## src/rtl/digit_streamer.sv

```systemverilog
// Streams an 8-digit BCD value (with optional minus sign) to a display controller,
// one (pos, dig) write per cycle, blanking leading zeros and flagging malformed frames.
module digit_streamer (
  input  logic        clock,
  input  logic        reset,
  input  logic        load,
  input  logic [31:0] value,
  input  logic        neg,
  output logic [3:0]  dig,
  output logic [3:0]  pos,
  output logic        busy,
  output logic        done,
  output logic        err
);

  localparam int unsigned NIB = 8;
  localparam int unsigned NW  = 4;
  localparam int unsigned CW  = 3;

  localparam logic [NW-1:0] GLYPH_MINUS = 4'hA;
  localparam logic [NW-1:0] GLYPH_ERR   = 4'hE;
  localparam logic [NW-1:0] GLYPH_BLANK = 4'hF;

  typedef enum logic [1:0] {IDLE, SCAN, SEND, DONE} state_t;

  state_t          state_q;
  logic [31:0]     val_q;
  logic            neg_q;
  logic [CW-1:0]   cnt_q;
  logic [CW-1:0]   msd_q;
  logic            ferr_q;
  logic [NW-1:0]   dig_q;
  logic [NW-1:0]   pos_q;
  logic            busy_q;
  logic            done_q;
  logic            err_q;

  logic [CW-1:0]   msd_c;
  logic            bad_c;
  logic [NW-1:0]   nib_c;
  logic [NW-1:0]   dig_c;

  // Frame analysis: highest nonzero nibble and malformed-frame detection.
  always_comb begin
    msd_c = '0;
    bad_c = 1'b0;
    for (int i = 0; i < NIB; i++) begin
      if (val_q[NW*i +: NW] != '0)      msd_c = CW'(i);
      if (val_q[NW*i +: NW] > 4'd9)     bad_c = 1'b1;
    end
    if (neg_q && (val_q[31:28] != '0))  bad_c = 1'b1;
  end

  // Glyph for the current counter position: digit, minus sign just above msd, else blank.
  always_comb begin
    nib_c = val_q[{cnt_q, 2'b00} +: NW];
    dig_c = GLYPH_BLANK;
    if (cnt_q <= msd_q) begin
      dig_c = nib_c;
    end else if (neg_q && ({1'b0, cnt_q} == ({1'b0, msd_q} + 4'd1))) begin
      dig_c = GLYPH_MINUS;
    end
  end

  always_ff @(posedge clock) begin
    if (reset) begin
      state_q <= IDLE;
      val_q   <= '0;
      neg_q   <= 1'b0;
      cnt_q   <= '0;
      msd_q   <= '0;
      ferr_q  <= 1'b0;
      dig_q   <= GLYPH_BLANK;
      pos_q   <= 4'hF;
      busy_q  <= 1'b0;
      done_q  <= 1'b0;
      err_q   <= 1'b0;
    end else begin
      dig_q  <= GLYPH_BLANK;
      pos_q  <= 4'hF;
      done_q <= 1'b0;
      unique case (state_q)
        IDLE: begin
          if (load) begin
            val_q   <= value;
            neg_q   <= neg;
            err_q   <= 1'b0;
            busy_q  <= 1'b1;
            state_q <= SCAN;
          end
        end
        SCAN: begin
          msd_q   <= msd_c;
          ferr_q  <= bad_c;
          cnt_q   <= '0;
          state_q <= SEND;
        end
        SEND: begin
          pos_q <= {1'b0, cnt_q};
          dig_q <= ferr_q ? GLYPH_ERR : dig_c;
          err_q <= ferr_q;
          // Counter parks at 7 on exit; SCAN re-zeroes it for the next frame.
          if (cnt_q == CW'(NIB - 1)) begin
            state_q <= DONE;
          end else begin
            cnt_q <= cnt_q + CW'(1);
          end
        end
        DONE: begin
          done_q  <= 1'b1;
          busy_q  <= 1'b0;
          state_q <= IDLE;
        end
        default: state_q <= IDLE;
      endcase
    end
  end

  assign dig  = dig_q;
  assign pos  = pos_q;
  assign busy = busy_q;
  assign done = done_q;
  assign err  = err_q;

endmodule

```

## config.mk

```make
export PLATFORM = ihp-sg13g2
export DESIGN_NAME = digit_streamer
export DESIGN_NICKNAME = d
export VERILOG_FILES = /design/src/rtl/digit_streamer.sv
export SDC_FILE = /design/constraint.sdc
export NUM_CORES = 1
export LEC_CHECK = 0
export BUFFER_PORTS_ARGS = -buffer_cell sg13g2_buf_2
export CAP_MARGIN = 20
export CORE_UTILIZATION = 56
export DETAILED_ROUTE_END_ITERATION = 10
export HOLD_SLACK_MARGIN = 0.02
export PLACE_DENSITY = 0.85
export SETUP_SLACK_MARGIN = 0.5
export SYNTH_ARGS = -nofsm -noshare
export SYNTH_HDL_FRONTEND = slang
export SYNTH_SLANG_ARGS = --single-unit
```

## constraint.sdc

```tcl
create_clock -name clock -period 1.2 [get_ports clock]
set_input_delay 0.18 -clock clock [delete_from_list [all_inputs] [get_ports clock]]
set_output_delay 0.18 -clock clock [all_outputs]
set_load 0.02 [all_outputs]
```

==> flow_summary_export.csv, run 1 <==
group,metric,value,unit
timing,setup_tns,0,ps
yosys,syn-cell-area,4940,um2
timing,slew_headroom,90.3,%
floorplanning,die_w,129,um
pwr,p_sw,0.000760,W
timing,worst_slack,209,ps
clock_tree,clock-sinks,53,
job,drv_cap,0,
critical_path,worstPathMaxFanout,7,
timing,rsz0062_at_grt,"yes",
critical_path,critPathSlowestCell,"dfrbpq_2",
floorplanning,fp-row-count,24,
cells_and_area,n_antenna_cell,0,
pwr,p_comb_share,16.1,%
routing,wirelength,11.9,mm
yosys,synth_top_area_share,52.5,%
floorplanning,dieArea,16600,um2
yosys,synth_area_per_cell,17.3,um2
yosys,yosysTopAreaCell,"dfrbpq_1",
critical_path,crit_family,"flip-flops",
pwr,pwr-share-seq,65.7,%
grt,grt_max_degree,9,
critical_path,arrival,1110,ps
grt,grt_pass1_vias,2549,
floorplanning,die_h,129,um
yosys,synth_cell_types,31,
critical_path,crit_required,1320,ps
clock_tree,cts_root_buffer,"buf_4",
yosys,ys_ff_latch,53,
cells_and_area,drive_above_1_share,45.7,%
hold_path,hp-class,"input port to flop",
timing,slew_violations,0,
pwr,p_int,0.00314,W
timing,period_minus_slack,991,ps
critical_path,endpoint_kind,"flop",
cells_and_area,stdcell_area,7150,um2
grt,track_usage,9.30,%
timing,fmax,1010,MHz
clock_tree,cts_made_buffers,9,
critical_path,r2r_setup_slack,210,ps
timing,worstMarginPinSlew,243,ps
floorplanning,io-pin-count,47,
hold_path,min-delay-start,"value[30]",
placed_design,placedInstanceArea,5870,um2
timing,hold_violations,0,
critical_path,timing.rr.start,"cnt_q[0]",
floorplanning,coreArea,8490,um2
timing,drv_fanout,0,
status,outcome,"completed",
grt,grt_first_pass_wirelength,16.6,mm
clock_tree,clk_latency,230,ps
clock_tree,clk_pin_slew_worst_paths,50,ps
timing,setup_viol,0,
placed_design,dp_hpwl,7.36,mm
critical_path,crit_chain,"buf_4 > mux4_1 > nand2b_1 > o21ai_1 > nand2_1",
pwr,powerDensity,545,nW/um2
critical_path,startpoint,"cnt_q[0]",
cells_and_area,syn_to_final_growth,44.7,%
critical_path,critical_path_buf_inv_count,1,
routing,routed-via-count,2725,
critical_path,crit_type,"flop to flop",
pwr,p_leak,152,nW
routing,drt_iter0_markers,207,
clock_tree,holdBufCountCts,0,
routing,final_antenna_net_count,0,
placed_design,routabilityCongestion,0.503,
routing,vias_per_cell,6.07,
pwr,total_power,0.00390,W
critical_path,cp-start-kind,"flop",
pwr,clock_power_share,18.2,%
pwr,vdd_drop_max,4860,uV
yosys,synth-main-ff-cell,"dfrbpq_1",
pwr,switching_share,19.5,%
timing,finalCritPeriodShare,82.6,%
yosys,yosysWarnings,1,
clock_tree,cts_buffer_depth,2,
placed_design,pre_cts_slack,118,ps
floorplanning,nWellTaps,0,
routing,drcViolationCount,0,
yosys,yosysSeqAreaShare,52.5,%
placed_design,numPortBuffers,46,
routing,dr.pass1.iters,4,
cells_and_area,fin_nets,480,
grt,overflow,0,
routing,wl_per_cell,26.5,um
floorplanning,initial_core_util,58.2,%
yosys,synthTopCellsByArea,"dfrbpq_1, nand2_1, a21oi_1",
timing,whs,114,ps
clock_tree,tritoncts,"done",
grt,grt_antenna_before_repair,0,
yosys,synth_cells,286,
timing,skew,6.70,ps
clock_tree,h-tree-depth,3,
critical_path,critical_path.max_stage_delay,260,ps
[power groups by stage]
stage | sequential, W | combinational (W) | clock, W
6_report | 0.00256 | 0.000629 | 0.000708
5_1_grt | 0.00256 | 0.000672 | 0.000784
4_1_cts | 0.00255 | 0.000524 | 0.000711
3_5_place_dp | 0.00258 | 0.000381 | 0
3_3_place_gp | 0.00258 | 0.000371 | 0
2_1_floorplan | 0.00256 | 0.000321 | 0
[cell families (layout without fill, tap and decap cells)]
family,count (synthesis),count (layout),share of synthesized area (%)
simple gates,134,134,22.5
compound gates,65,65,12.3
flops,53,53,52.5
buf+inv,24,135,6.02
mux,8,8,6.17
other cells,1,53,0.147
xor+xnor,1,1,0.294
[cell type report]
class	count	area [um2]
inverter	5	29.0
tie	53	385
timing repair buffer	114	1490
fill	276	1340
sequential	53	2640
clock buffer	13	160
clock inverter	3	16.3
multi-input combinational	208	2430
[repair_timing]
action                                 in CTS  in global routing
setup endpoints to repair                  58                 63
setup buffers                              24                 16
pin swaps                                  14                 25
endpoints found under the hold margin       0                  0
gates resized for setup                    82                 45
[layer usage]
layer / wire length [um] / track usage, % / vias up / share of wire [%]
Metal1: - / - / 1305 / -
Metal2: 6210 / 25.6 / 1241 / 52
Metal3: 4390 / 12.6 / 172 / 37
Metal4: 1210 / 0.661 / 7 / 10
Metal5: 105 / 0 / - / 0.88
[worst paths after layout]
kind / cells after the start / end
worst max-delay path: 5 / dig[3]
worst min-delay path: 3 / val_q[30]
worst max register to register: 5 / dig[3]
worst min register to register: 2 / val_q[0]
[registers in the layout (all words and copies together), names as in the netlist]
register / count
val_q: 32
dig: 4
pos: 4
cnt_q: 3
msd_q: 3
state_q: 2
busy: 1
done: 1
err: 1
ferr_q: 1
neg_q: 1
[cells in the mapped netlist (2+ instances only)]
library cell	count
buf_8	4
nand2b_1	10
a22oi_1	3
buf_1	4
o21ai_1	15
nand3_1	3
nor2b_1	4
nor2b_2	3
inv_1	5
nand4_1	3
and2_1	2
nand2_1	76
nor4_1	7
mux4_1	8
a21oi_1	44
buf_4	2
buf_2	8
nor3_1	4
dfrbpq_1	53
or2_2	3
a221oi_1	2
nor2_1	14
[layout by cell type (no fill, tap or decap), types with 4 or more instances in the layout]
master	instances
a21oi_2	29
buf_2	50
dfrbpq_1	30
nand2b_1	10
nor4_2	6
buf_4	13
buf_1	36
tiehi	53
nor2_2	6
nor2b_2	4
buf_8	24
nor2_1	9
nand2_2	37
buf_16	4
mux4_1	8
o21ai_1	15
nand2_1	39
inv_1	7
dfrbpq_2	23
a21oi_1	15
[worst register-to-register path: cells and delay by family (launching register included)]
kind | cells | stage delay (ps)
flops | 1 | 260
mux | 1 | 230
simple gates | 2 | 170
buf+inv | 1 | 150
compound gates | 1 | 70
[through the flow]
step	cells	utilization, %
detailed placement	393	69.1
floorplan	338	-
global route	449	84.2
global placement	393	69.1
CTS	433	79.5
finish	449	84.2
No activity file was read; power rests on OpenSTA's default activity.
==> inputs of run 2 (changes only) <==
--- a/config.mk
+++ b/config.mk
@@ -7,10 +7,10 @@
 export LEC_CHECK = 0
 export BUFFER_PORTS_ARGS = -buffer_cell sg13g2_buf_2
 export CAP_MARGIN = 20
-export CORE_UTILIZATION = 56
+export CORE_UTILIZATION = 51
 export DETAILED_ROUTE_END_ITERATION = 10
 export HOLD_SLACK_MARGIN = 0.02
-export PLACE_DENSITY = 0.85
+export PLACE_DENSITY = 0.82
 export SETUP_SLACK_MARGIN = 0.5
 export SYNTH_ARGS = -nofsm -noshare
 export SYNTH_HDL_FRONTEND = slang
==> constraint.sdc (replaced) <==
create_clock -name clock -period 0.8 [get_ports clock]
set_input_delay 0.12 -clock clock [delete_from_list [all_inputs] [get_ports clock]]
set_output_delay 0.12 -clock clock [all_outputs]
set_load 0.02 [all_outputs]
==> flow_summary_export.csv, run 2 (same netlist as run 1, synthesis figures left out) <==
group,metric,value,unit
cells_and_area,largest_reg_flops,32,
critical_path,worst-r2r-cell-count,6,
timing,setup_tns,-3040,ps
clock_tree,clock-sinks,53,
floorplanning,nWellTaps,0,
status,violations,"negative setup slack",
timing,rsz0062_at_grt,"yes",
floorplanning,coreArea,9250,um2
critical_path,critPathSlowestCell,"dfrbpq_2",
grt,overflow,0,
hold_path,min-delay-start,"value[4]",
floorplanning,initial_core_util,53.4,%
pwr,p_sw,0.00113,W
cells_and_area,layout_common_cells,"tiehi, buf_1, buf_2",
cells_and_area,drive_above_1_share,49.4,%
cells_and_area,regMostFlops,"val_q",
pwr,pwr-share-seq,65.1,%
floorplanning,io-pin-count,47,
placed_design,dp_hpwl,8.18,mm
critical_path,r2r_setup_slack,-160,ps
critical_path,crit_type,"flop to flop",
floorplanning,die_h,133,um
critical_path,worstPathMaxFanout,5,
critical_path,arrival,1080,ps
pwr,vdd_drop_max,7500,uV
clock_tree,clk_latency,240,ps
grt,grt_antenna_before_repair,0,
routing,final_antenna_net_count,0,
cells_and_area,syn_to_final_growth,50.9,%
pwr,p_leak,180,nW
floorplanning,fp-row-count,25,
placed_design,dp.cells,430,
pwr,clock_power_share,17.9,%
timing,skew,5.09,ps
pwr,total_power,0.00590,W
critical_path,endpoint_kind,"flop",
timing,slew_violations,0,
job,drv_cap,0,
timing,finalCritPeriodShare,120,%
pwr,switching_share,19.2,%
status,outcome,"complete, but fails checks",
routing,dr.pass1.iters,4,
timing,slew_headroom,91.1,%
critical_path,r2r-end,"dig[0]",
timing,drv_fanout,0,
timing,worstMarginPinSlew,223,ps
hold_path,hp-class,"input port to flop",
clock_tree,cts_root_buffer,"buf_4",
placed_design,routabilityCongestion,0.487,
timing,setup_viol,48,
pwr,p_comb_share,17.0,%
clock_tree,tritoncts,"done",
cells_and_area,n_antenna_cell,0,
placed_design,numPortBuffers,46,
routing,routed-via-count,2611,
clock_tree,holdBufCountCts,0,
timing,period_minus_slack,959,ps
clock_tree,cts_buffer_depth,2,
grt,grt_first_pass_wirelength,16.9,mm
hold_path,hold_end,"val_q[4]",
pwr,powerDensity,791,nW/um2
clock_tree,clk_pin_slew_worst_paths,50,ps
clock_tree,cts_made_buffers,9,
timing,hold_violations,0,
pwr,p_int,0.00476,W
grt,grt_max_degree,9,
grt,grt_pass1_vias,2646,
floorplanning,dieArea,17800,um2
timing,worst_slack,-159,ps
cells_and_area,final_common_cell,"tiehi",
timing,fmax,1040,MHz
routing,drcViolationCount,0,
routing,drt_iter0_markers,177,
clock_tree,h-tree-depth,3,
critical_path,critical_path.max_stage_delay,220,ps
routing,wl_per_cell,24.2,um
critical_path,crit_required,920,ps
critical_path,cp-start-kind,"flop",
hold_path,min_delay_path_depth,3,
routing,vias_per_cell,5.58,
grt,track_usage,8.53,%
critical_path,timing.rr.start,"cnt_q[0]",
cells_and_area,layout.cells.non_filler,468,
critical_path,crit_chain,"buf_8 > mux4_1 > nor2b_2 > a21oi_2 > nand2b_1 > a21o_1",
cells_and_area,fin_nets,499,
routing,wirelength,11.3,mm
floorplanning,die_w,133,um
[run 2: changes by cell type in the layout (fill, tap and decap cells not counted), moves of 3 or more]
cell,before,now
dfrbpq_1,30,23
a21oi_2,29,38
buf_1,36,52
a21oi_1,15,6
buf_4,13,16
dfrbpq_2,23,30
[run 2: worst max-delay path by stage]
stage / endpoint / depth (start not counted) / from / slack [ps]
after detailed placement: dig[3] / 5 / cnt_q[0] / -210
after CTS: dig[0] / 5 / cnt_q[0] / -140
after floorplan: dig[0] / 6 / cnt_q[0] / -70
final: dig[0] / 6 / cnt_q[0] / -160
after global placement: dig[3] / 5 / cnt_q[0] / -180
after global routing: dig[0] / 5 / cnt_q[0] / -190
[run 2: repair_timing]
item                                    in CTS  in global routing
endpoints found under the setup margin      64                 64
resized for setup                           76                 37
setup buffers                               13                  9
pin swaps                                   16                 19
[run 2: layer usage]
layer   vias up  global-route usage [%]  routed length (um)
Metal4        2                   0.927                 888
Metal2     1141                    23.6                6440
Metal5        -                       0                   6
Metal1     1335                       -                   -
Metal3      133                    11.3                4010
[run 2: power groups by stage]
stage / clock network (W) / registers (W) / logic [W]
finish: 0.00106 / 0.00384 / 0.00100
global placement: 0 / 0.00386 / 0.000682
CTS: 0.00108 / 0.00383 / 0.000896
detailed placement: 0 / 0.00387 / 0.000708
floorplan: 0 / 0.00385 / 0.000493
global route: 0.00119 / 0.00384 / 0.00107
[run 2: through the flow]
stage | utilization (%) | worst slack, ps | hold slack (ps) | instance area, um2
finish | 80.6 | -159 | 48.4 | 7460
global route | 80.6 | -192 | 26.1 | 7460
CTS | 77.5 | -137 | 39.8 | 7170
detailed placement | 68.4 | -213 | 295 | 6330
global placement | 68.4 | -177 | 291 | 6330
floorplan | - | -70.7 | 221 | 5690
[run 2: layout make-up]
cell class / count / area, um2
sequential: 53 / 2650
multi-input combinational: 208 / 2520
fill: 338 / 1790
timing repair buffer: 133 / 1690
tie: 53 / 385
clock buffer: 13 / 160
inverter: 5 / 32.7
clock inverter: 3 / 16.3
[run 2: worst max-delay path: cells and delay by family (launching register included)]
family                 cells  cell delay (ps)
AOI/OAI and AO/OA          2              170
and+or+nand+nor            2              160
buffers and inverters      1               90
DFF                        1              220
muxes                      1              210
==> inputs of run 3 (changes only) <==
--- a/config.mk
+++ b/config.mk
@@ -12,6 +12,7 @@
 export HOLD_SLACK_MARGIN = 0.02
 export PLACE_DENSITY = 0.82
 export SETUP_SLACK_MARGIN = 0.5
+export SKIP_CTS_REPAIR_TIMING = 1
 export SYNTH_ARGS = -nofsm -noshare
 export SYNTH_HDL_FRONTEND = slang
 export SYNTH_SLANG_ARGS = --single-unit
==> flow_summary_export.csv, run 3 (same netlist as run 1, synthesis figures left out) <==
group,metric,value,unit
timing,worst_slack,-152,ps
critical_path,cp-start-kind,"flop",
cells_and_area,n_antenna_cell,0,
floorplanning,initial_core_util,53.4,%
routing,drt_iter0_markers,133,
cells_and_area,regMostFlops,"val_q",
pwr,p_leak,186,nW
clock_tree,tritoncts,"done",
job,drv_cap,0,
cells_and_area,drive_above_1_share,48.5,%
critical_path,crit_type,"flop to flop",
timing,period_minus_slack,952,ps
timing,whs,54.3,ps
floorplanning,die_w,133,um
floorplanning,fp-row-count,25,
routing,dr.pass1.iters,4,
placed_design,routabilityCongestion,0.487,
clock_tree,clock-sinks,53,
pwr,powerDensity,801,nW/um2
routing,drcViolationCount,0,
timing,slew_violations,0,
status,outcome,"complete, but fails checks",
grt,overflow,0,
grt,grt_first_pass_wirelength,15.6,mm
placed_design,dp_hpwl,8.18,mm
timing,rsz0062_at_grt,"yes",
cells_and_area,final_common_cell,"tiehi",
critical_path,crit_required,920,ps
clock_tree,clk_pin_slew_worst_paths,50,ps
timing,drv_fanout,0,
critical_path,worstPathMaxFanout,8,
timing,fmax,1050,MHz
timing,hold_violations,0,
clock_tree,h-tree-depth,3,
floorplanning,nWellTaps,0,
cells_and_area,fillCellCount,350,
timing,skew,4.32,ps
grt,grt_antenna_before_repair,0,
critical_path,endpoint_kind,"flop",
routing,final_antenna_net_count,0,
routing,wl_metal4,794,um
clock_tree,clk_latency,230,ps
routing,wirelength,11.2,mm
cells_and_area,largest_reg_flops,32,
routing,metal2Wirelength,6.46,mm
routing,wl_metal3,3.98,mm
grt,track_usage,7.96,%
routing,wl_per_cell,24.4,um
grt,grt_max_degree,9,
floorplanning,dieArea,17800,um2
pwr,total_power,0.00587,W
pwr,vdd_drop_max,6700,uV
hold_path,hp-class,"input port to flop",
clock_tree,cts_root_buffer,"buf_4",
cells_and_area,fin_nets,491,
cells_and_area,syn_to_final_growth,48.2,%
status,violations,"negative setup slack",
clock_tree,cts_buffer_depth,2,
routing,vias_per_cell,5.61,
clock_tree,cts_made_buffers,9,
critical_path,arrival,1070,ps
placed_design,numPortBuffers,46,
floorplanning,io-pin-count,47,
timing,slew_headroom,90.9,%
routing,routed-via-count,2581,
timing,setup_viol,46,
grt,grt_pass1_vias,2480,
timing,finalCritPeriodShare,119,%
timing,worstMarginPinSlew,227,ps
floorplanning,coreArea,9250,um2
floorplanning,die_h,133,um
cells_and_area,layout_common_cells,"tiehi, buf_2, buf_1",
run 3: changes by cell type in the layout (fill, tap and decap cells not counted):
cell,change
inv_4,-1
a21oi_2,-1
buf_1,-4
buf_4,-1
nand2_2,-1
nor2_2,-2
inv_2,+1
nor2_1,+2
a21oi_1,+1
nand2_1,+1
buf_8,-3
run 3: routing by layer:
| layer | global-route usage (%) | vias to the layer above | part of all wire, % |
|---|---|---|---|
| Metal4 | 0.318 | 0 | 7.1 |
| Metal5 | 0 | - | 0 |
| Metal1 | - | 1324 | - |
| Metal3 | 10.6 | 107 | 35 |
| Metal2 | 22.4 | 1150 | 58 |
run 3: final timing paths:
check        startpoint   endpoint  slack [ps]  cells after the start
min           value[31]  val_q[31]          50                      3
max            cnt_q[0]     dig[0]        -150                      5
max reg2reg    cnt_q[0]     dig[0]        -150                      5
min reg2reg   val_q[31]  val_q[31]         330                      2
run 3: final cells by class:
| cell class | count | area, um2 | area share (%) |
|---|---|---|---|
| sequential | 53 | 2650 | 36.2 |
| multi-input combinational | 208 | 2500 | 34.2 |
| timing repair buffer | 125 | 1580 | 21.6 |
| tie | 53 | 385 | 5.25 |
| clock buffer | 13 | 160 | 2.18 |
| inverter | 5 | 29.0 | 0.396 |
| clock inverter | 3 | 16.3 | 0.223 |
run 3: stage by stage:
step                area, um2  std cells  TNS (ps)  util, %  setup WS (ps)
finish                   7320        460     -2910     79.2           -152
global placement         6330        430     -1350     68.4           -177
floorplan                5690        338      -177        -          -70.7
global route             7320        460     -5140     79.2           -200
CTS                      6510        446     -2950     70.3           -226
detailed placement       6330        430     -2050     68.4           -213
run 3: report_power, final:
group          internal, W  switching [W]
sequential         0.00373       0.000111
combinational     0.000525       0.000442
clock             0.000482       0.000574
total              0.00474        0.00113
run 3: worst max-delay path: stages (launching register included):
cell and delay, ps:
dfrbpq_2 260, nor2b_2 140, a22oi_1 90, nor4_2 170, nor2_1 70, a21o_1 110
